This design was run with modified .lib files in place of the original ASAP7 PDK's. Gate delays, capacitances and power were changed (see the excerpt below), so these are not the results of the original ASAP7. The PDK's .lef, .gds and wire RC files are unchanged.

**src/rtl/wb2axil_bridge.sv**
```systemverilog
// -----------------------------------------------------------------------------
// wb2axil_bridge
//   Wishbone-pipelined slave to AXI4-Lite master bridge. One outstanding
//   transaction, single clock domain. A Wishbone request is registered in IDLE,
//   issued on AW/W (independent handshakes) or AR, the AXI response is waited
//   for, and a one-cycle ack (OKAY/EXOKAY) or err (SLVERR/DECERR) pulse is
//   returned. If wb_cyc_i drops while busy the AXI side still completes but no
//   completion pulse is given.
//
//   Optional feature macro: WB2AXIL_TIMEOUT_EN
//     When defined, a response that has not arrived within TIMEOUT_CYCLES
//     cycles of issuing the request produces one err pulse; the bridge then
//     drains the late AXI handshakes (DRAIN state) before returning to IDLE.
//
// Ports
//   m_axi_aclk, m_axi_aresetn : clock, synchronous active-low reset
//   wb_cyc_i/stb_i/we_i       : Wishbone cycle, strobe, write-enable
//   wb_addr_i/data_i/sel_i    : Wishbone address, write data, byte selects
//   wb_stall_o/ack_o/err_o    : Wishbone stall, success and error pulses
//   wb_data_o                 : read data, valid with ack, held until next read
//   m_axi_aw*, m_axi_w*       : AXI write address / write data channels
//   m_axi_b*                  : AXI write response channel
//   m_axi_ar*, m_axi_r*       : AXI read address / read data channels
// -----------------------------------------------------------------------------
module wb2axil_bridge #(
  parameter int ADDR_WIDTH     = 32,
  parameter int DATA_WIDTH     = 32,
  parameter int TIMEOUT_CYCLES = 256
) (
  input  logic                    m_axi_aclk,
  input  logic                    m_axi_aresetn,
  input  logic                    wb_cyc_i,
  input  logic                    wb_stb_i,
  input  logic                    wb_we_i,
  input  logic [ADDR_WIDTH-1:0]   wb_addr_i,
  input  logic [DATA_WIDTH-1:0]   wb_data_i,
  input  logic [DATA_WIDTH/8-1:0] wb_sel_i,
  output logic                    wb_stall_o,
  output logic                    wb_ack_o,
  output logic                    wb_err_o,
  output logic [DATA_WIDTH-1:0]   wb_data_o,
  output logic                    m_axi_awvalid,
  input  logic                    m_axi_awready,
  output logic [ADDR_WIDTH-1:0]   m_axi_awaddr,
  output logic                    m_axi_wvalid,
  input  logic                    m_axi_wready,
  output logic [DATA_WIDTH-1:0]   m_axi_wdata,
  output logic [DATA_WIDTH/8-1:0] m_axi_wstrb,
  input  logic                    m_axi_bvalid,
  output logic                    m_axi_bready,
  input  logic [1:0]              m_axi_bresp,
  output logic                    m_axi_arvalid,
  input  logic                    m_axi_arready,
  output logic [ADDR_WIDTH-1:0]   m_axi_araddr,
  input  logic                    m_axi_rvalid,
  output logic                    m_axi_rready,
  input  logic [DATA_WIDTH-1:0]   m_axi_rdata,
  input  logic [1:0]              m_axi_rresp
);

  localparam int STRB_W = DATA_WIDTH / 8;

  if (DATA_WIDTH != 32 && DATA_WIDTH != 64) begin : g_bad_width
    $error("wb2axil_bridge: DATA_WIDTH must be 32 or 64");
  end
  if (TIMEOUT_CYCLES < 1) begin : g_bad_timeout
    $error("wb2axil_bridge: TIMEOUT_CYCLES must be at least 1");
  end

  typedef enum logic [2:0] {
    IDLE, WR_REQ, WR_RESP, RD_REQ, RD_RESP, DONE, DRAIN
  } state_t;

  state_t state;
  logic   cyc_lost;   // wb_cyc_i was seen low at some point while busy

  // SLVERR (10) and DECERR (11) are errors; OKAY (00) and EXOKAY (01) are not.
  function automatic logic resp_is_err(input logic [1:0] resp);
    return (resp == 2'b10) || (resp == 2'b11);
  endfunction

  logic aw_fire, w_fire, ar_fire;
  logic aw_left, w_left;   // channel still pending after the current edge
  logic keep;              // completion pulse allowed for this transaction

  assign aw_fire = m_axi_awvalid && m_axi_awready;
  assign w_fire  = m_axi_wvalid  && m_axi_wready;
  assign ar_fire = m_axi_arvalid && m_axi_arready;
  assign aw_left = m_axi_awvalid && !m_axi_awready;
  assign w_left  = m_axi_wvalid  && !m_axi_wready;
  assign keep    = wb_cyc_i && !cyc_lost;

`ifdef WB2AXIL_TIMEOUT_EN
  localparam int CNT_W = $clog2(TIMEOUT_CYCLES + 1);
  logic [CNT_W-1:0] to_cnt;
  logic             is_wr;
  logic             completing;

  assign completing = (state == WR_RESP && m_axi_bvalid) ||
                      (state == RD_RESP && m_axi_rvalid);
`endif

  always_ff @(posedge m_axi_aclk) begin
    if (!m_axi_aresetn) begin
      state         <= IDLE;
      cyc_lost      <= 1'b0;
      wb_stall_o    <= 1'b0;
      wb_ack_o      <= 1'b0;
      wb_err_o      <= 1'b0;
      wb_data_o     <= '0;
      m_axi_awvalid <= 1'b0;
      m_axi_awaddr  <= '0;
      m_axi_wvalid  <= 1'b0;
      m_axi_wdata   <= '0;
      m_axi_wstrb   <= '0;
      m_axi_bready  <= 1'b0;
      m_axi_arvalid <= 1'b0;
      m_axi_araddr  <= '0;
      m_axi_rready  <= 1'b0;
`ifdef WB2AXIL_TIMEOUT_EN
      to_cnt        <= '0;
      is_wr         <= 1'b0;
`endif
    end else begin
      if (state != IDLE && !wb_cyc_i) cyc_lost <= 1'b1;

      case (state)
        IDLE: begin
          wb_stall_o <= 1'b0;
          if (wb_cyc_i && wb_stb_i) begin
            wb_stall_o <= 1'b1;
            cyc_lost   <= 1'b0;
`ifdef WB2AXIL_TIMEOUT_EN
            to_cnt     <= '0;
            is_wr      <= wb_we_i;
`endif
            if (wb_we_i) begin
              m_axi_awaddr  <= wb_addr_i;
              m_axi_wdata   <= wb_data_i;
              m_axi_wstrb   <= STRB_W'(wb_sel_i);
              m_axi_awvalid <= 1'b1;
              m_axi_wvalid  <= 1'b1;
              state         <= WR_REQ;
            end else begin
              m_axi_araddr  <= wb_addr_i;
              m_axi_arvalid <= 1'b1;
              state         <= RD_REQ;
            end
          end
        end

        WR_REQ: begin
          if (aw_fire) m_axi_awvalid <= 1'b0;
          if (w_fire)  m_axi_wvalid  <= 1'b0;
          if (!aw_left && !w_left) begin
            m_axi_bready <= 1'b1;
            state        <= WR_RESP;
          end
        end

        WR_RESP: begin
          if (m_axi_bvalid) begin
            m_axi_bready <= 1'b0;
            wb_ack_o     <= keep && !resp_is_err(m_axi_bresp);
            wb_err_o     <= keep &&  resp_is_err(m_axi_bresp);
            state        <= DONE;
          end
        end

        RD_REQ: begin
          if (ar_fire) begin
            m_axi_arvalid <= 1'b0;
            m_axi_rready  <= 1'b1;
            state         <= RD_RESP;
          end
        end

        RD_RESP: begin
          if (m_axi_rvalid) begin
            m_axi_rready <= 1'b0;
            wb_data_o    <= m_axi_rdata;
            wb_ack_o     <= keep && !resp_is_err(m_axi_rresp);
            wb_err_o     <= keep &&  resp_is_err(m_axi_rresp);
            state        <= DONE;
          end
        end

        DONE: begin
          wb_ack_o   <= 1'b0;
          wb_err_o   <= 1'b0;
          wb_stall_o <= 1'b0;
          state      <= IDLE;
        end

`ifdef WB2AXIL_TIMEOUT_EN
        DRAIN: begin
          // Late handshakes are still honoured so the fabric is left clean;
          // the response itself is thrown away.
          wb_err_o <= 1'b0;
          if (aw_fire) m_axi_awvalid <= 1'b0;
          if (w_fire)  m_axi_wvalid  <= 1'b0;
          if (ar_fire) m_axi_arvalid <= 1'b0;
          if ((is_wr && m_axi_bvalid) || (!is_wr && m_axi_rvalid)) begin
            m_axi_bready <= 1'b0;
            m_axi_rready <= 1'b0;
            wb_stall_o   <= 1'b0;
            state        <= IDLE;
          end
        end
`endif

        default: state <= IDLE;
      endcase

`ifdef WB2AXIL_TIMEOUT_EN
      // Overrides the normal next-state when the response window expires.
      if (state == WR_REQ || state == WR_RESP ||
          state == RD_REQ || state == RD_RESP) begin
        to_cnt <= to_cnt + 1'b1;
        if (to_cnt == CNT_W'(TIMEOUT_CYCLES - 1) && !completing) begin
          wb_ack_o     <= 1'b0;
          wb_err_o     <= keep;
          m_axi_bready <= is_wr;
          m_axi_rready <= !is_wr;
          state        <= DRAIN;
        end
      end
`endif
    end
  end

endmodule

```
**config.mk**
```make
export PLATFORM = asap7
export DESIGN_NAME = wb2axil_bridge
export DESIGN_NICKNAME = d
export VERILOG_FILES = /design/src/rtl/wb2axil_bridge.sv
export SDC_FILE = /design/constraint.sdc
export NUM_CORES = 1
export LEC_CHECK = 0
export ABC_AREA = 1
export BUFFER_PORTS_ARGS = -buffer_cell BUFx2_ASAP7_75t_R
export CAP_MARGIN = 15
export CORE_ASPECT_RATIO = 1.5
export CORE_MARGIN = 1.2
export CORE_UTILIZATION = 25
export CORNER = WC
export CTS_CLUSTER_DIAMETER = 30
export DETAILED_ROUTE_END_ITERATION = 8
export PLACE_DENSITY = 0.54
export RECOVER_POWER = 100
export SYNTH_ARGS = -nofsm -noshare
export SYNTH_HDL_FRONTEND = slang
export SYNTH_SLANG_ARGS = --single-unit
export WC_NLDM_LIB_FILES = /design/modified/asap7sc7p5t_AO_RVT_SS_nldm_211120.lib /design/modified/asap7sc7p5t_INVBUF_RVT_SS_nldm_220122.lib /design/modified/asap7sc7p5t_OA_RVT_SS_nldm_211120.lib /design/modified/asap7sc7p5t_SIMPLE_RVT_SS_nldm_211120.lib /design/modified/asap7sc7p5t_SEQ_RVT_SS_nldm_220123.lib
```
**constraint.sdc**
```tcl
# times in ps, capacitances in fF
create_clock -name m_axi_aclk -period 363 [get_ports m_axi_aclk]
set_input_delay 72.6 -clock m_axi_aclk [delete_from_list [all_inputs] [get_ports m_axi_aclk]]
set_output_delay 72.6 -clock m_axi_aclk [all_outputs]
set_load 10 [all_outputs]
```
**asap7_excerpts/config.mk**
```make
# Some lines of asap7/config.mk
# A value set with ?= is a default, which the design's own settings replace.
export DONT_USE_CELLS          = *x1p*_ASAP7* *xp*_ASAP7*
export DONT_USE_CELLS          += SDF* ICG*
export PLACE_DENSITY ?= 0.60
export MIN_ROUTING_LAYER       ?= M2
export MIN_CLK_ROUTING_LAYER   ?= M4
export MAX_ROUTING_LAYER       ?= M7
```
**asap7_excerpts/tech.lef**
```lef
# Some lines of asap7/lef/asap7_tech_1x_201209.lef
LAYER M1
  TYPE ROUTING ;
  DIRECTION VERTICAL ;
  PITCH 0.036 ;
  WIDTH 0.018 ;
END M1
LAYER M2
  TYPE ROUTING ;
  DIRECTION HORIZONTAL ;
  WIDTH 0.018 ;
  PITCH 0.045 0.036 ;
END M2
LAYER M3
  TYPE ROUTING ;
  DIRECTION VERTICAL ;
  PITCH 0.036 ;
  WIDTH 0.018 ;
END M3
LAYER M4
  TYPE ROUTING ;
  DIRECTION HORIZONTAL ;
  PITCH 0.048 ;
  WIDTH 0.024 ;
END M4
LAYER M5
  TYPE ROUTING ;
  DIRECTION VERTICAL ;
  PITCH 0.048 ;
  WIDTH 0.024 ;
END M5
LAYER M6
  TYPE ROUTING ;
  DIRECTION HORIZONTAL ;
  PITCH 0.064 ;
  WIDTH 0.032 ;
END M6
LAYER M7
  TYPE ROUTING ;
  DIRECTION VERTICAL ;
  PITCH 0.064 ;
  WIDTH 0.032 ;
  TYPE ROUTING ;
  DIRECTION VERTICAL ;
END M7
# Some lines of asap7/lef/asap7sc7p5t_28_R_1x_220121a.lef
SITE asap7sc7p5t
  CLASS CORE ;
  SIZE 0.054 BY 0.270 ;
END asap7sc7p5t
```
**asap7_excerpts/setRC.tcl**
```tcl
# Some lines of asap7/setRC.tcl
# kohm/um and fF/um, for estimates until the routed wires are extracted.
set_layer_rc -layer M2 -resistance 4.62311E-02 -capacitance 1.84542E-01
set_layer_rc -layer M3 -resistance 3.63251E-02 -capacitance 1.53955E-01
set_layer_rc -layer M4 -resistance 2.03083E-02 -capacitance 1.89434E-01
set_layer_rc -layer M5 -resistance 1.93005E-02 -capacitance 1.71593E-01
set_layer_rc -layer M6 -resistance 1.18619E-02 -capacitance 1.76146E-01
set_layer_rc -layer M7 -resistance 1.25311E-02 -capacitance 1.47030E-01
set_wire_rc -signal -resistance 3.23151E-02 -capacitance 1.73323E-01
set_wire_rc -clock -resistance 5.13971E-02 -capacitance 1.44549E-01
```
**asap7_excerpts/modified/cells.lib**
```liberty
/* Modified .lib (not the original ASAP7 values) */
/* An excerpt, not the whole library; the values are the modified ones that the flow read. Cells:
   for some kinds of gate, the type with the most total area after synthesis of the first run. It
   also covers part of the worst setup path after layout of the first run. Some of that path's arcs
   have their delay table, with only the index points near the path's slews and loads. The other
   tables are samples, cut to their first index points. Units and nominal conditions, the same in
   each file, are given once. Everything else is left out. */
/* /design/modified/asap7sc7p5t_AO_RVT_SS_nldm_211120.lib (modified) */
library (asap7sc7p5t_AO_RVT_SS_nldm_211120) {
  delay_model : table_lookup;
  capacitive_load_unit (1,ff);
  leakage_power_unit : "1pW";
  time_unit : "1ps";
  voltage_unit : "1V";
  input_threshold_pct_fall : 50;
  input_threshold_pct_rise : 50;
  nom_voltage : 0.63;
  output_threshold_pct_fall : 50;
  output_threshold_pct_rise : 50;
  slew_lower_threshold_pct_fall : 10;
  slew_lower_threshold_pct_rise : 10;
  slew_upper_threshold_pct_fall : 90;
  slew_upper_threshold_pct_rise : 90;
  lu_table_template (delay_template_7x7_x1) {
    variable_1 : input_net_transition;
    variable_2 : total_output_net_capacitance;
  }
  cell (AOI21x1_ASAP7_75t_R) {
    area : 0.11664;
    leakage_power () {
      value : 4974.12;
    }
    pin (Y) {
      direction : output;
      function : "(!A1 * !B) + (!A2 * !B)";
      timing () {
        related_pin : "A1";
        timing_sense : negative_unate;
        timing_type : combinational;
        cell_rise (delay_template_7x7_x1) {
          index_1 ("5, 10");
          index_2 ("0.36, 0.72, 1.44");
          values ( \
            "10.7196, 12.9074, 17.1199", \
            "11.7777, 13.9815, 18.2549" \
          );
        }
      }
    }
    pin (A1) {
      direction : input;
      capacitance : 0.669142;
    }
    pin (A2) {
      direction : input;
      capacitance : 0.575479;
    }
    pin (B) {
      direction : input;
      capacitance : 0.693128;
    }
  }
}
/* /design/modified/asap7sc7p5t_INVBUF_RVT_SS_nldm_220122.lib (modified) */
library (asap7sc7p5t_INVBUF_RVT_SS_nldm_211120) {
  lu_table_template (delay_template_7x7_x1) {
    variable_1 : input_net_transition;
    variable_2 : total_output_net_capacitance;
  }
  power_lut_template (power_template_7x7_x1) {
    variable_1 : input_transition_time;
    variable_2 : total_output_net_capacitance;
  }
  cell (BUFx2_ASAP7_75t_R) {
    area : 0.0729;
    leakage_power () {
      value : 4545.02;
    }
    pin (Y) {
      direction : output;
      function : "A";
      timing () {
        related_pin : "A";
        timing_sense : positive_unate;
        timing_type : combinational;
        cell_rise (delay_template_7x7_x1) {
          index_1 ("10, 20, 40, 80");
          index_2 ("2.88, 5.76, 11.52");
          values ( \
            "28.463, 37.0681, 53.9554", \
            "31.6534, 40.3559, 57.177", \
            "37.7963, 46.507, 63.2525", \
            "47.1029, 55.9276, 72.7913" \
          );
        }
      }
    }
    pin (A) {
      direction : input;
      capacitance : 0.471045;
    }
  }
  cell (INVx1_ASAP7_75t_R) {
    area : 0.04374;
    leakage_power () {
      value : 1400.17;
    }
    pin (Y) {
      direction : output;
      function : "!A";
      timing () {
        related_pin : "A";
        timing_sense : negative_unate;
        timing_type : combinational;
        cell_rise (delay_template_7x7_x1) {
          index_1 ("40, 80");
          index_2 ("0.72, 1.44, 2.88");
          values ( \
            "22.5878, 30.0453, 41.3345", \
            "29.9375, 40.3217, 55.9149" \
          );
        }
      }
      internal_power () {
        related_pin : "A";
        rise_power (power_template_7x7_x1) {
          index_1 ("5, 10");
          index_2 ("0.72, 1.44, 2.88");
          values ( \
            "0.0997135, 0.101253, 0.102347", \
            "0.0968631, 0.0990572, 0.100347" \
          );
        }
      }
    }
    pin (A) {
      direction : input;
      capacitance : 0.399349;
    }
  }
}
/* /design/modified/asap7sc7p5t_OA_RVT_SS_nldm_211120.lib (modified) */
library (asap7sc7p5t_OA_RVT_SS_nldm_211120) {
  lu_table_template (delay_template_7x7_x1) {
    variable_1 : input_net_transition;
    variable_2 : total_output_net_capacitance;
  }
  power_lut_template (power_template_7x7_x1) {
    variable_1 : input_transition_time;
    variable_2 : total_output_net_capacitance;
  }
  cell (OA21x2_ASAP7_75t_R) {
    area : 0.10206;
    leakage_power () {
      value : 4192.74;
    }
    pin (Y) {
      direction : output;
      function : "(A1 * B) + (A2 * B)";
      timing () {
        related_pin : "A1";
        timing_sense : positive_unate;
        timing_type : combinational;
        cell_rise (delay_template_7x7_x1) {
          index_1 ("5, 10, 20");
          index_2 ("1.44, 2.88");
          values ( \
            "19.6282, 23.3997", \
            "20.6235, 24.4001", \
            "22.8675, 26.6261" \
          );
        }
      }
      internal_power () {
        related_pin : "B";
        when : "(!A1 * A2)";
        rise_power (power_template_7x7_x1) {
          index_1 ("5, 10");
          index_2 ("1.44, 2.88, 5.76");
          values ( \
            "0.177574, 0.185374, 0.192642", \
            "0.175089, 0.182615, 0.190008" \
          );
        }
      }
    }
    pin (A1) {
      direction : input;
      capacitance : 0.374494;
    }
    pin (A2) {
      direction : input;
      capacitance : 0.396335;
    }
    pin (B) {
      direction : input;
      capacitance : 0.388074;
    }
  }
}
/* /design/modified/asap7sc7p5t_SIMPLE_RVT_SS_nldm_211120.lib (modified) */
library (asap7sc7p5t_SIMPLE_RVT_SS_nldm_211120) {
  lu_table_template (delay_template_7x7_x1) {
    variable_1 : input_net_transition;
    variable_2 : total_output_net_capacitance;
  }
  cell (AND2x2_ASAP7_75t_R) {
    area : 0.08748;
    leakage_power () {
      value : 3907.14;
    }
    pin (Y) {
      direction : output;
      function : "(A * B)";
      timing () {
        related_pin : "A";
        timing_sense : positive_unate;
        timing_type : combinational;
        cell_rise (delay_template_7x7_x1) {
          index_1 ("5, 10, 20");
          index_2 ("1.44, 2.88");
          values ( \
            "23.2319, 27.8902", \
            "24.4026, 29.0586", \
            "26.5533, 31.1948" \
          );
        }
      }
    }
    pin (A) {
      direction : input;
      capacitance : 0.384847;
    }
    pin (B) {
      direction : input;
      capacitance : 0.421734;
    }
  }
  cell (NAND2x1_ASAP7_75t_R) {
    area : 0.08748;
    leakage_power () {
      value : 2631.34;
    }
    pin (Y) {
      direction : output;
      function : "(!A) + (!B)";
      timing () {
        related_pin : "A";
        timing_sense : negative_unate;
        timing_type : combinational;
        cell_rise (delay_template_7x7_x1) {
          index_1 ("5, 10");
          index_2 ("0.72, 1.44, 2.88");
          values ( \
            "11.1712, 14.7134, 21.6486", \
            "12.3983, 15.9709, 22.9349" \
          );
        }
      }
    }
    pin (A) {
      direction : input;
      capacitance : 0.721421;
    }
    pin (B) {
      direction : input;
      capacitance : 0.721066;
    }
  }
  cell (NOR2x1_ASAP7_75t_R) {
    area : 0.08748;
    leakage_power () {
      value : 1825.92;
    }
    pin (Y) {
      direction : output;
      function : "(!A * !B)";
      timing () {
        related_pin : "A";
        timing_sense : negative_unate;
        timing_type : combinational;
        cell_rise (delay_template_7x7_x1) {
          index_1 ("5, 10, 20");
          index_2 ("0.72, 1.44, 2.88");
          values ( \
            "11.4347, 15.2477, 22.7907", \
            "12.773, 16.6143, 24.1883", \
            "15.0898, 18.9599, 26.5799" \
          );
        }
      }
    }
    pin (A) {
      direction : input;
      capacitance : 0.723958;
    }
    pin (B) {
      direction : input;
      capacitance : 0.735854;
    }
  }
  cell (OR3x1_ASAP7_75t_R) {
    area : 0.08748;
    leakage_power () {
      value : 3208.65;
    }
    pin (Y) {
      direction : output;
      function : "(A) + (B) + (C)";
      timing () {
        related_pin : "A";
        timing_sense : positive_unate;
        timing_type : combinational;
        cell_rise (delay_template_7x7_x1) {
          index_1 ("5, 10");
          index_2 ("0.72, 1.44, 2.88");
          values ( \
            "14.0531, 17.6132, 24.4352", \
            "15.3271, 18.9047, 25.7589" \
          );
        }
      }
    }
    pin (A) {
      direction : input;
      capacitance : 0.417376;
    }
    pin (B) {
      direction : input;
      capacitance : 0.388286;
    }
    pin (C) {
      direction : input;
      capacitance : 0.388682;
    }
  }
}
/* /design/modified/asap7sc7p5t_SEQ_RVT_SS_nldm_220123.lib (modified) */
library (asap7sc7p5t_SEQ_RVT_SS_nldm_220123) {
  lu_table_template (delay_template_7x7) {
    variable_1 : input_net_transition;
    variable_2 : total_output_net_capacitance;
  }
  power_lut_template (passive_power_template_7x1) {
    variable_1 : input_transition_time;
  }
  cell (DFFHQNx1_ASAP7_75t_R) {
    area : 0.2916;
    leakage_power () {
      value : 6957.61;
    }
    pin (QN) {
      direction : output;
      function : "IQN";
      timing () {
        related_pin : "CLK";
        timing_sense : non_unate;
        timing_type : rising_edge;
        cell_fall (delay_template_7x7) {
          index_1 ("10, 20");
          index_2 ("1.44, 2.88");
          values ( \
            "77.4789, 90.3081", \
            "81.0253, 93.8452" \
          );
        }
      }
    }
    pin (CLK) {
      direction : input;
      capacitance : 0.379642;
      internal_power () {
        when : "(!D * !QN)";
        fall_power (passive_power_template_7x1) {
          index_1 ("5, 10, 20");
          values ( \
            "0.473867, 0.471659, 0.467357" \
          );
        }
      }
    }
    pin (D) {
      direction : input;
      capacitance : 0.446017;
    }
    ff (IQN,IQNN) {
      clocked_on : "CLK";
      next_state : "!D";
    }
  }
}
```
# results with the modified .lib
Yosys cells after proc, flatten, opt, wreduce, memory -nomap -nowiden
Cells that the tools add are included.
{"block": "op_classes", "n_eq_ne": 18, "mux": 34, "bitwise_logic": 1, "reduce_logical": 41}
{"operator": "2-to-1 mux 1 bit", "n": 19}
{"operator": "inequality test 2 bit, second input constant", "n": 9}
{"operator": "2-to-1 mux 3 bit", "n": 5}
{"operator": "one-hot mux 3 bit (5 select lines)", "n": 1}
{"operator": "AND reduction 3 bit", "n": 5}
{"operator": "logical AND 1 bit", "n": 13}
{"operator": "one-hot mux 1 bit (2 select lines)", "n": 6}
{"operator": "AND reduction 4 bit", "n": 3}
{"operator": "nonzero test 2 bit", "n": 5}
{"operator": "== test 2 bit, second input constant", "n": 4}
{"operator": "logical NOT 1 bit", "n": 8}
{"operator": "== test 3 x 2 -> 1 bit, second input constant", "n": 2}
{"operator": "== test 3 bit, second input constant", "n": 2}
{"operator": "one-hot mux 1 bit (3 select lines)", "n": 2}
{"operator": "nonzero test 3 bit", "n": 2}
{"operator": "AND reduction 5 bit", "n": 1}
{"operator": "== test 3 x 1 -> 1 bit, second input constant", "n": 1}
{"operator": "logical NOT 3 bit", "n": 1}
{"operator": "logical OR 1 bit", "n": 2}
{"operator": "2-to-1 mux 2 bit", "n": 1}
{"operator": "AND reduction 2 bit", "n": 1}
{"operator": "NOT 1 bit", "n": 1}
{"block": "totals", "regBits": 144, "inputBits": 114, "out_inout_bits": 140, "word_cells": 109}

Longest topological paths before layout
Gate-level depths: netlist of the first run.
{"block": "depth", "depth_word": 6, "depth_mapped": 9, "depth_no_buf": 8}

Worst setup path before layout of the first run
No wires, ideal clock.
{"block": "synth_path", "kind": "flip-flop to flip-flop", "start": "register state[1]", "end": "register m_axi_awaddr[26]", "setup_time_ps": 26.0, "arrival_ps": 303.3, "slack_ps": 33.7, "path_stages_with_launch": 10, "n_path_buf": 2, "synth_period_minus_slack_ps": 329.3, "path_cell_list": "DFFHQNx1 > INVx4 > NOR2x2 > INVx2 > NOR2x2 > INVx5 > BUFx4f > OA21x2 > OA21x2 > BUFx6f"}
{"block": "synth_via", "elab_chain_cells": 2}
{"item": "from (decl)", "line": "74", "text": "state_t state;"}
{"item": "from (signal assigned)", "line": "105", "text": "state <= IDLE;"}
{"item": "from (signal assigned)", "line": "143", "text": "state <= WR_REQ;"}
{"item": "from (signal assigned)", "line": "147", "text": "state <= RD_REQ;"}
{"item": "logical NOT 3 bit", "line": "127", "text": "case (state)"}
{"item": "AND reduction 3 bit (no line)"}
{"item": "to (signal assigned)", "line": "138", "text": "m_axi_awaddr <= wb_addr_i;"}
{"item": "to (decl)", "line": "44", "text": "output logic [ADDR_WIDTH-1:0] m_axi_awaddr,"}
Every way passes these cells.
A chain may end at the register's enable or synchronous reset.

Worst setup path after layout of the first run
{"block": "layout_path", "start": "register m_axi_awvalid", "end": "output port m_axi_awvalid"}
{"item": "from (decl)", "line": "42", "text": "output logic m_axi_awvalid,"}
{"item": "from (signal assigned)", "line": "111", "text": "m_axi_awvalid <= 1'b0;"}
{"item": "from (signal assigned)", "line": "141", "text": "m_axi_awvalid <= 1'b1;"}
{"item": "from (signal assigned)", "line": "153", "text": "if (aw_fire) m_axi_awvalid <= 1'b0;"}
No word-level cell between the ends.

Use of the excerpt's cells after synthesis of the first run
{"cell": "DFFHQNx1", "n": 144, "total_area_um2": 41.990}
{"cell": "OA21x2", "n": 205, "total_area_um2": 20.922}
{"cell": "INVx1", "n": 156, "total_area_um2": 6.823}
{"cell": "BUFx2", "n": 85, "total_area_um2": 6.196}
{"cell": "OR3x1", "n": 32, "total_area_um2": 2.799}
{"cell": "NAND2x1", "n": 12, "total_area_um2": 1.050}
{"cell": "NOR2x1", "n": 12, "total_area_um2": 1.050}
{"cell": "AOI21x1", "n": 6, "total_area_um2": 0.700}
{"cell": "AND2x2", "n": 3, "total_area_um2": 0.262}
{"cell": "other types (19)", "n": 166, "total_area_um2": 18.385}
{"cell": "total", "n": 821, "total_area_um2": 100.179}

Slew, load and delay along the final worst setup path of the first run
Extracted parasitics: loads include the wires, and delays are computed at the effective capacitance, not at the whole load.
{"block": "layout_launch", "kind": "flip-flop to output port", "launch_clock_arrival_ps": 96.7}
{"cell": "DFFHQNx1", "arc": "CLK -> QN", "edges": "rise -> fall", "input_wire_delay_ps": 0.0, "input_slew_ps": 15.4, "fanout": 3, "load_cap_fF": 1.59, "cell_delay_ps": 80.7}
{"cell": "INVx1", "arc": "A -> Y", "edges": "fall -> rise", "input_wire_delay_ps": 0.0, "input_slew_ps": 40.9, "fanout": 2, "load_cap_fF": 1.42, "cell_delay_ps": 30.1}
{"cell": "BUFx2", "arc": "A -> Y", "edges": "rise -> rise", "input_wire_delay_ps": 0.1, "input_slew_ps": 34.9, "fanout": 1, "load_cap_fF": 10.56, "cell_delay_ps": 57.8}
{"block": "layout_capture", "arrival_ps": 267.4, "required_time_ps": 290.4, "slack_ps": 23.0}

# results with the modified .lib
==> results.json, run 1 <==
{
  "drt_pass1_iterations": 4,
  "syn_area_sq_um": 100.2,
  "final_antenna_net_count": 0,
  "hp-class": "in -> reg",
  "grt_pass1_wl_um": 3573,
  "finalNonFillerCells": 1151,
  "power_mw": 1.483,
  "cts_setup_buffers": 0,
  "worst_ep_arrival_time_ps": 267,
  "switching_share_pct": 33.74,
  "drv_cap": 0,
  "final_layout_size_suffix_gt1_share_pct": 59.73,
  "synth_adder_area_share_pct": 0,
  "yosysWarnings": 1,
  "worst_pin_slew_ps": 156.6,
  "vias": 6827,
  "critPathMaxFanout": 3,
  "postSynthAreaPerCell_sq_um": 0.1220,
  "yosys.area_share.simple_pct": 7.262,
  "grt_pass1_vias": 6574,
  "setup_slack_ps": 22.96,
  "ys_seq_area_share_pct": 41.92,
  "min_period_ps": 340.0,
  "p_leak_nw": 3515,
  "synth_comb_area_leader": "compound AO/OA/AOI/OAI gates",
  "gp_congestion": 0.5176,
  "grt_max_degree": 69,
  "timing.fmax_mhz": 2941,
  "p_int_uw": 979.0,
  "rsz0062_at_grt": "no",
  "wire_per_inst_um": 2.048,
  "p_comb_share_pct": 37.4,
  "slew_headroom_pct": 51.05,
  "synth_cell_types": 28,
  "clock_sinks": 144,
  "dieArea_sq_um": 504.5,
  "setup-tns-final_ps": 0,
  "clockBufferDepth": 2,
  "cts_root_buf": "BUFx8",
  "diodes": 0,
  "routed_wl_um": 2357,
  "ys_ff_latch": 144,
  "n_fill_cell": 1884,
  "hold_viol": 0,
  "cts_buffers": 17,
  "drt_iter0_markers": 110,
  "clkLatencyLatePin_ps": 97,
  "area_growth_pct": 17.76,
  "status": "finished clean",
  "core_area_sq_um": 395.0,
  "synth_compound_area_share_pct": 27.46,
  "setup-violations-final": 0,
  "io_pins": 254,
  "seqPwrFrac_pct": 34.7,
  "fin_area_sq_um": 118.0,
  "power_density_mw_per_mm2": 12570,
  "die-width_um": 18.74,
  "pwr-share-clk_pct": 27.8,
  "whs_ps": 4.237,
  "h-tree-depth": 4,
  "power.net_switching_uw": 500.2,
  "skew_ps": 7.312,
  "fin_crit_sh_pct": 93.68,
  "io_buffer_count": 251,
  "synth_nets": 935,
  "grt_util_all_layers_pct": 5.613,
  "layout_common_cells": "BUFx2 (286), OA21x2 (205), INVx1 (159)",
  "grt.overflow.total": 0,
  "rows": 90,
  "place_inst": 1089,
  "worstPathRequired_ps": 290,
  "synthXorXnorAreaFrac_pct": 0,
  "layout_commonest_cell": "BUFx2",
  "post-route-util_pct": 29.87,
  "start_util_pct": 25.36,
  "placed_area_sq_um": 109.4,
  "peakVddDrop_mv": 4.937,
  "via_per_inst": 5.931,
  "syn_inst": 821,
  "cts_tree": "done",
  "clk_pin_slew_ps": 16,
  "fin_nets": 1074,
  "dp_slack_ps": 39.69,
  "drc": 0,
  "slew_viol_final": 0,
  "dpl.hpwl_um": 1710,
  "dieHeight_um": 26.92,
  "end_kind": "primary output",
  "crit_type": "reg -> out",
  "cp-start-kind": "flip-flop"
}
registers in the layout, summed over array words and instances, names as in the netlist:
signal,flops
wb_ack_o,1
m_axi_awaddr,32
m_axi_arvalid,1
m_axi_rready,1
m_axi_wstrb,4
m_axi_wvalid,1
m_axi_wdata,32
m_axi_bready,1
m_axi_awvalid,1
wb_err_o,1
m_axi_araddr,32
state,3
wb_stall_o,1
wb_data_o,32
cyc_lost,1
logic make-up after synthesis:
logic type,Yosys count
compound gates,262
buf+inv,341
flops,144
simple gates,74
area by class of cell:
type / count / area (sq um) / area share, %
flip-flops and latches: 144 / 41.99 / 35.60
clock inverters: 13 / 1.079 / 0.9146
clock buffers: 17 / 5.307 / 4.499
multi-input cells: 336 / 34.79 / 29.49
inverters: 161 / 7.173 / 6.081
repair buffers: 300 / 22.38 / 18.97
well taps: 180 / 5.249 / 4.449
synth_stat cells:
cell type	instances	share of area, %
NOR2x2	2	0.29
OAI21x1	11	1.3
AOI21x1	6	0.70
OR3x1	32	2.8
NAND2x1	12	1.0
NAND3x1	6	0.96
INVx3	1	0.073
OA22x2	1	0.15
AO21x1	4	0.35
OA211x2	34	4.0
INVx2	2	0.12
AND3x4	1	0.20
NAND2x2	1	0.15
OAI22x1	1	0.15
BUFx4f	2	0.23
OA21x2	205	21
AND2x2	3	0.26
NOR3x1	1	0.16
INVx1	156	6.8
BUFx2	85	6.2
BUFx6f	28	4.1
INVx4	1	0.087
OR2x2	1	0.087
AND3x1	3	0.26
BUFx3	65	5.7
INVx5	1	0.10
NOR2x1	12	1.0
DFFHQNx1	144	42
worst max-delay path, stage by stage (launching register included):
cell and delay [ps]:
DFFHQNx1 81, INVx1 30, BUFx2 58
timing repair:
| action | CTS | global route |
|---|---|---|
| gates resized for setup | 0 | 0 |
| hold endpoints to repair | 32 | 0 |
| hold buffers | 32 | 0 |
power groups by stage:
stage / combinational [mW] / sequential [mW] / clock, mW
after detailed placement: 0.556 / 0.526 / 0
after global routing: 0.579 / 0.517 / 0.435
after floorplan: 0.516 / 0.527 / 0
final: 0.555 / 0.515 / 0.413
after global placement: 0.555 / 0.526 / 0
after CTS: 0.562 / 0.515 / 0.423
layer usage:
layer  up-vias  routed length [um]  GRT usage, %
M7           -                   0             0
M6           0                   0             0
M5           0                  96         2.027
M4          90                 324         3.655
M3         413                 962         9.710
M2        3574                 974         12.53
M1        2750                   -             -
path summary, 6_finish.rpt:
| kind | from | end | slack [ps] | cells after the start |
|---|---|---|---|---|
| min reg2reg | m_axi_rready$_SDFFE_PN0P_ | m_axi_rready$_SDFFE_PN0P_ | 81 | 3 |
| min | wb_cyc_i | cyc_lost$_SDFF_PN0_ | 4 | 3 |
| max reg2reg | state[1]$_SDFFE_PN0P_ | m_axi_wdata[11]$_SDFFE_PN0P_ | 27 | 6 |
| max | m_axi_awvalid$_SDFFE_PN0P_ | m_axi_awvalid | 23 | 2 |
Note: power is estimated with default switching activity, not from simulation.
==> inputs of run 2 (changes only) <==
--- a/config.mk
+++ b/config.mk
@@ -8,12 +8,13 @@
 export ABC_AREA = 1
 export BUFFER_PORTS_ARGS = -buffer_cell BUFx2_ASAP7_75t_R
 export CAP_MARGIN = 15
-export CORE_ASPECT_RATIO = 1.5
+export CORE_ASPECT_RATIO = 0.6
 export CORE_MARGIN = 1.2
 export CORE_UTILIZATION = 25
 export CORNER = WC
 export CTS_CLUSTER_DIAMETER = 30
 export DETAILED_ROUTE_END_ITERATION = 8
+export GPL_TIMING_DRIVEN = 0
 export PLACE_DENSITY = 0.54
 export RECOVER_POWER = 100
 export SYNTH_ARGS = -nofsm -noshare
# results with the modified .lib
==> run 2 against run 1 <==
Combinational power increased by 14%. Critical path type unchanged. Register-to-register slack lost 7 ps. Critical path depth is the same. Largest power group unchanged.
==> results.json, run 2 (synthesis gave the netlist of run 1 again) <==
{
  "status": "finished clean",
  "drt_iter0_markers": 86,
  "fin_nets": 1208,
  "worstPathRequired_ps": 290,
  "power_mw": 1.573,
  "timing.fmax_mhz": 2904,
  "cp-start-kind": "flip-flop",
  "vias": 7458,
  "layout_common_cells": "BUFx2 (335), OA21x2 (205), INVx1 (158)",
  "cts_root_buf": "BUFx8",
  "area_growth_pct": 29.98,
  "final_layout_size_suffix_gt1_share_pct": 64.77,
  "worst_pin_slew_ps": 85.28,
  "gp_congestion": 0.5503,
  "setup-tns-final_ps": 0,
  "fin_crit_sh_pct": 94.86,
  "routed_wl_um": 2733,
  "io_buffer_count": 250,
  "peakVddDrop_mv": 3.471,
  "grt_max_degree": 17,
  "p_leak_nw": 4582,
  "drt_pass1_iterations": 4,
  "clock_sinks": 144,
  "start_util_pct": 25.72,
  "end_kind": "primary output",
  "slew_headroom_pct": 73.35,
  "dpl.hpwl_um": 2167,
  "wl_m3_um": 1094,
  "worst_ep_arrival_time_ps": 272,
  "grt_pass1_vias": 7164,
  "cts_buffers": 17,
  "h-tree-depth": 4,
  "grt_pass1_wl_um": 4029,
  "dp_slack_ps": -18.57,
  "hold_viol": 0,
  "dr_wl_m4_um": 224,
  "clk_pin_slew_ps": 16,
  "min_period_ps": 344.4,
  "grt.overflow.total": 0,
  "clkLatencyLatePin_ps": 97,
  "highest_layer": "M5",
  "rsz0062_at_grt": "no",
  "rows": 56,
  "diodes": 0,
  "drc": 0,
  "core_area_sq_um": 389.5,
  "min_path_cells": 3,
  "cts_tree": "done",
  "dieArea_sq_um": 505.7,
  "skew_ps": 7.414,
  "layout_commonest_cell": "BUFx2",
  "clockBufferDepth": 2,
  "finalNonFillerCells": 1248,
  "place_inst": 1212,
  "wl_m2_um": 1173,
  "die-width_um": 28.24,
  "grt_util_all_layers_pct": 6.557,
  "power_density_mw_per_mm2": 12080,
  "final_antenna_net_count": 0,
  "setup_slack_ps": 18.65,
  "r2r_cells": 7,
  "setup-violations-final": 0,
  "crit_type": "reg -> out",
  "critPathMaxFanout": 3,
  "slew_viol_final": 0,
  "drv_cap": 0,
  "wire_per_inst_um": 2.190,
  "via_per_inst": 5.976,
  "dieHeight_um": 17.91,
  "hp-class": "in -> reg",
  "io_pins": 254
}
==> run 2: path summary, 6_finish.rpt <==
check | startpoint | end | slack (ps)
setup reg to reg | state[1]$_SDFFE_PN0P_ | wb_data_o[11]$_SDFFE_PN0P_ | 20
hold / removal | m_axi_bvalid | m_axi_bready$_SDFFE_PN0P_ | 8
hold reg to reg | m_axi_rready$_SDFFE_PN0P_ | m_axi_rready$_SDFFE_PN0P_ | 83
setup / recovery | m_axi_wvalid$_SDFFE_PN0P_ | m_axi_wvalid | 19
==> run 2: per-layer routing <==
layer	global-route usage, %	vias up
M4	3.210	208
M7	0	-
M6	0	0
M2	14.66	3838
M3	11.01	392
M1	-	3020
M5	3.721	0
==> run 2: repair_timing <==
action	4_1_cts	5_1_grt
hold endpoints to repair	1	0
endpoints found under the setup margin	86	9
hold buffers	1	0
setup buffers	3	0
resized for setup	0	4
==> run 2: power by group <==
part / switching [mW] / leakage [nW] / total, mW / internal, mW
logic: 0.354 / 3430 / 0.633 / 0.276
registers: 0.0145 / 827 / 0.516 / 0.501
clock network: 0.159 / 322 / 0.424 / 0.265
total: 0.528 / 4580 / 1.57 / 1.04
==> run 2: area by class of cell <==
type	count	area [sq um]
Timing Repair Buffer	254	18.60
Tap cell	141	4.112
Inverter	161	7.217
Sequential cell	144	41.99
Clock buffer	17	5.307
Multi-Input combinational cell	336	34.79
Clock inverter	15	1.939
Fill cell	1954	259.2
Buffer	180	16.26
==> run 2: metrics by stage <==
step / utilization [%] / area, sq um / hold WS [ps]
detailed placement: 31.46 / 122.5 / 83.84
global route: 33.43 / 130.2 / 4.542
global placement: 31.46 / 122.5 / 82.72
finish: 33.43 / 130.2 / 7.573
CTS: 33.42 / 130.2 / 1.051
floorplan: - / 100.2 / 80.36
==> run 2: critical path: stages, from the launching register on <==
cell and delay [ps]:
DFFHQNx1 82, INVx1 32, BUFx2 58
==> inputs of run 3 (changes only) <==
--- a/config.mk
+++ b/config.mk
@@ -6,7 +6,7 @@
 export NUM_CORES = 1
 export LEC_CHECK = 0
 export ABC_AREA = 1
-export BUFFER_PORTS_ARGS = -buffer_cell BUFx2_ASAP7_75t_R
+export BUFFER_PORTS_ARGS = -buffer_cell BUFx3_ASAP7_75t_R
 export CAP_MARGIN = 15
 export CORE_ASPECT_RATIO = 0.6
 export CORE_MARGIN = 1.2
# results with the modified .lib
==> run 3 against run 2 <==
Worst setup slack got worse by 6.3 ps. Sequential share of layout area down 0.34 points. First-iteration DRC count rose by 13%. Via count fell by 1.6%. Largest cell class unchanged. Highest routed layer unchanged.
==> results.json, run 3 (synthesis gave the netlist of run 1 again) <==
{
  "via_per_inst": 5.872,
  "power_density_mw_per_mm2": 12000,
  "min_path_cells": 4,
  "slowest_stage": "DFFHQNx1",
  "clkLatencyLatePin_ps": 98,
  "critPathTopFamily": "buffers and inverters",
  "min_period_ps": 350.7,
  "cts_tree": "done",
  "place_inst": 1212,
  "worst_pin_slew_ps": 84.29,
  "clock_sinks": 144,
  "grt_pass1_vias": 6984,
  "layout_common_cells": "BUFx2 (229), OA21x2 (205), BUFx3 (177)",
  "grt_max_degree": 17,
  "vias": 7340,
  "max_stage_delay_ps": 93,
  "cts_root_buf": "BUFx8",
  "fin_area_sq_um": 131.6,
  "grt_pass1_wl_um": 4011,
  "whs_ps": 10.70,
  "worst_ep_arrival_time_ps": 439,
  "clockBufferDepth": 2,
  "finalNonFillerCells": 1250,
  "dieHeight_um": 17.91,
  "power_mw": 1.579,
  "io_pins": 254,
  "fin_nets": 1210,
  "reg2reg_from": "state[1]$_SDFFE_PN0P_",
  "timing.fmax_mhz": 2852,
  "dpl.hpwl_um": 2151,
  "hp-class": "in -> reg",
  "layout_commonest_cell": "BUFx2",
  "reg2reg_to": "wb_data_o[5]$_SDFFE_PN0P_",
  "hp-start": "m_axi_rvalid",
  "gp_congestion": 0.5506,
  "hold_viol": 0,
  "dieArea_sq_um": 505.7,
  "io_buffer_count": 250,
  "rows": 56,
  "end_kind": "flip-flop",
  "cp.buffers_inverters": 4,
  "skew_ps": 7.553,
  "die-width_um": 28.24,
  "startpoint": "state[1]$_SDFFE_PN0P_",
  "drc": 0,
  "status": "finished clean",
  "clk_pin_slew_ps": 15,
  "drt_iter0_markers": 97,
  "wire_per_inst_um": 2.190,
  "cp-start-kind": "flip-flop",
  "r2r_cells": 7,
  "start_util_pct": 25.72,
  "crit_type": "reg -> reg",
  "rsz0062_at_grt": "no",
  "slew_viol_final": 0,
  "peakVddDrop_mv": 3.127,
  "slew_headroom_pct": 73.66,
  "worstPathRequired_ps": 451,
  "routed_wl_um": 2738,
  "p_leak_nw": 4702,
  "h-tree-depth": 4,
  "setup-violations-final": 0,
  "diodes": 0,
  "area_growth_pct": 31.35,
  "cts_buffers": 17,
  "critPathMaxFanout": 10,
  "final_antenna_net_count": 0,
  "placed_area_sq_um": 126.2,
  "core_area_sq_um": 389.5,
  "grt_util_all_layers_pct": 6.554,
  "rrSetupSlack_ps": 12,
  "cp_cell_sequence": "BUFx3 -> NAND3x1 -> BUFx3 -> NOR2x1 -> BUFx2 -> OA211x2 -> BUFx2",
  "final_layout_size_suffix_gt1_share_pct": 65.01,
  "grt.overflow.total": 0,
  "drv_cap": 0,
  "fin_crit_sh_pct": 96.61,
  "drt_pass1_iterations": 4,
  "hold_end": "state[1]$_SDFFE_PN0P_"
}
==> run 3: changes by cell type in the layout (fill, tap and decap cells not counted), sizes merged <==
cell,before,now
INV,173,174
BUF,451,453
CKINVDC,3,2
==> run 3: worst max path at each step <==
stage	slack [ps]	cells after the start	end
after floorplan	34	9	m_axi_awaddr[26]$_SDFFE_PN0P_
after global placement	-19	9	m_axi_awaddr[31]$_SDFFE_PN0P_
after detailed placement	-17	9	m_axi_awaddr[26]$_SDFFE_PN0P_
after CTS	0.6	9	m_axi_awaddr[28]$_SDFFE_PN0P_
after global routing	0.5	10	m_axi_awaddr[0]$_SDFFE_PN0P_
final	12	7	wb_data_o[5]$_SDFFE_PN0P_
==> run 3: what timing repair did <==
action | in CTS | in global routing
setup buffers | 2 | 2
setup endpoints to repair | 91 | 68
resized for setup | 0 | 3
endpoints found under the hold margin | 2 | 0
hold buffers | 2 | 0
==> run 3: final cells by class <==
cell class	instances	area (sq um)
clock buffers	17	5.307
repair buffers	256	20.35
flip-flops and latches	144	41.99
fillers	1973	257.9
plain buffers	180	16.17
clock inverters	15	1.750
multi-input cells	336	34.69
well taps	141	4.112
inverters	161	7.217
==> run 3: worst reg2reg max path: cells and delay by family (launching register included) <==
| kind | cells | stage delay [ps] |
|---|---|---|
| AND/OR/NAND/NOR | 2 | 57 |
| AO/OA/AOI/OAI | 1 | 35 |
| flip-flops | 1 | 93 |
| buffers and inverters | 4 | 158 |
==> run 3: where the power goes <==
part,switching [mW],internal (mW)
clock,0.161,0.265
combinational,0.353,0.281
sequential,0.0143,0.501
==> run 3: per-stage QoR <==
| step | setup WS (ps) | setup TNS [ps] | util, % |
|---|---|---|---|
| after detailed placement | -16.63 | -725.0 | 32.39 |
| after global routing | 0.4727 | 0 | 33.79 |
| after CTS | 0.5883 | 0 | 34.30 |
| final | 12.31 | 0 | 33.79 |
| after floorplan | 33.69 | 0 | - |
| after global placement | -19.25 | -943.4 | 32.39 |
==> run 3: metal layers <==
layer / part of all wire [%] / global-route usage [%] / vias up / wire length, um
M3: 40 / 10.81 / 359 / 1082
M4: 8.2 / 3.248 / 208 / 224
M1: - / - / 3024 / -
M7: 0 / 0 / - / 0
M2: 44 / 14.70 / 3749 / 1195
M6: 0 / 0 / 0 / 0
M5: 8.6 / 3.873 / 0 / 236
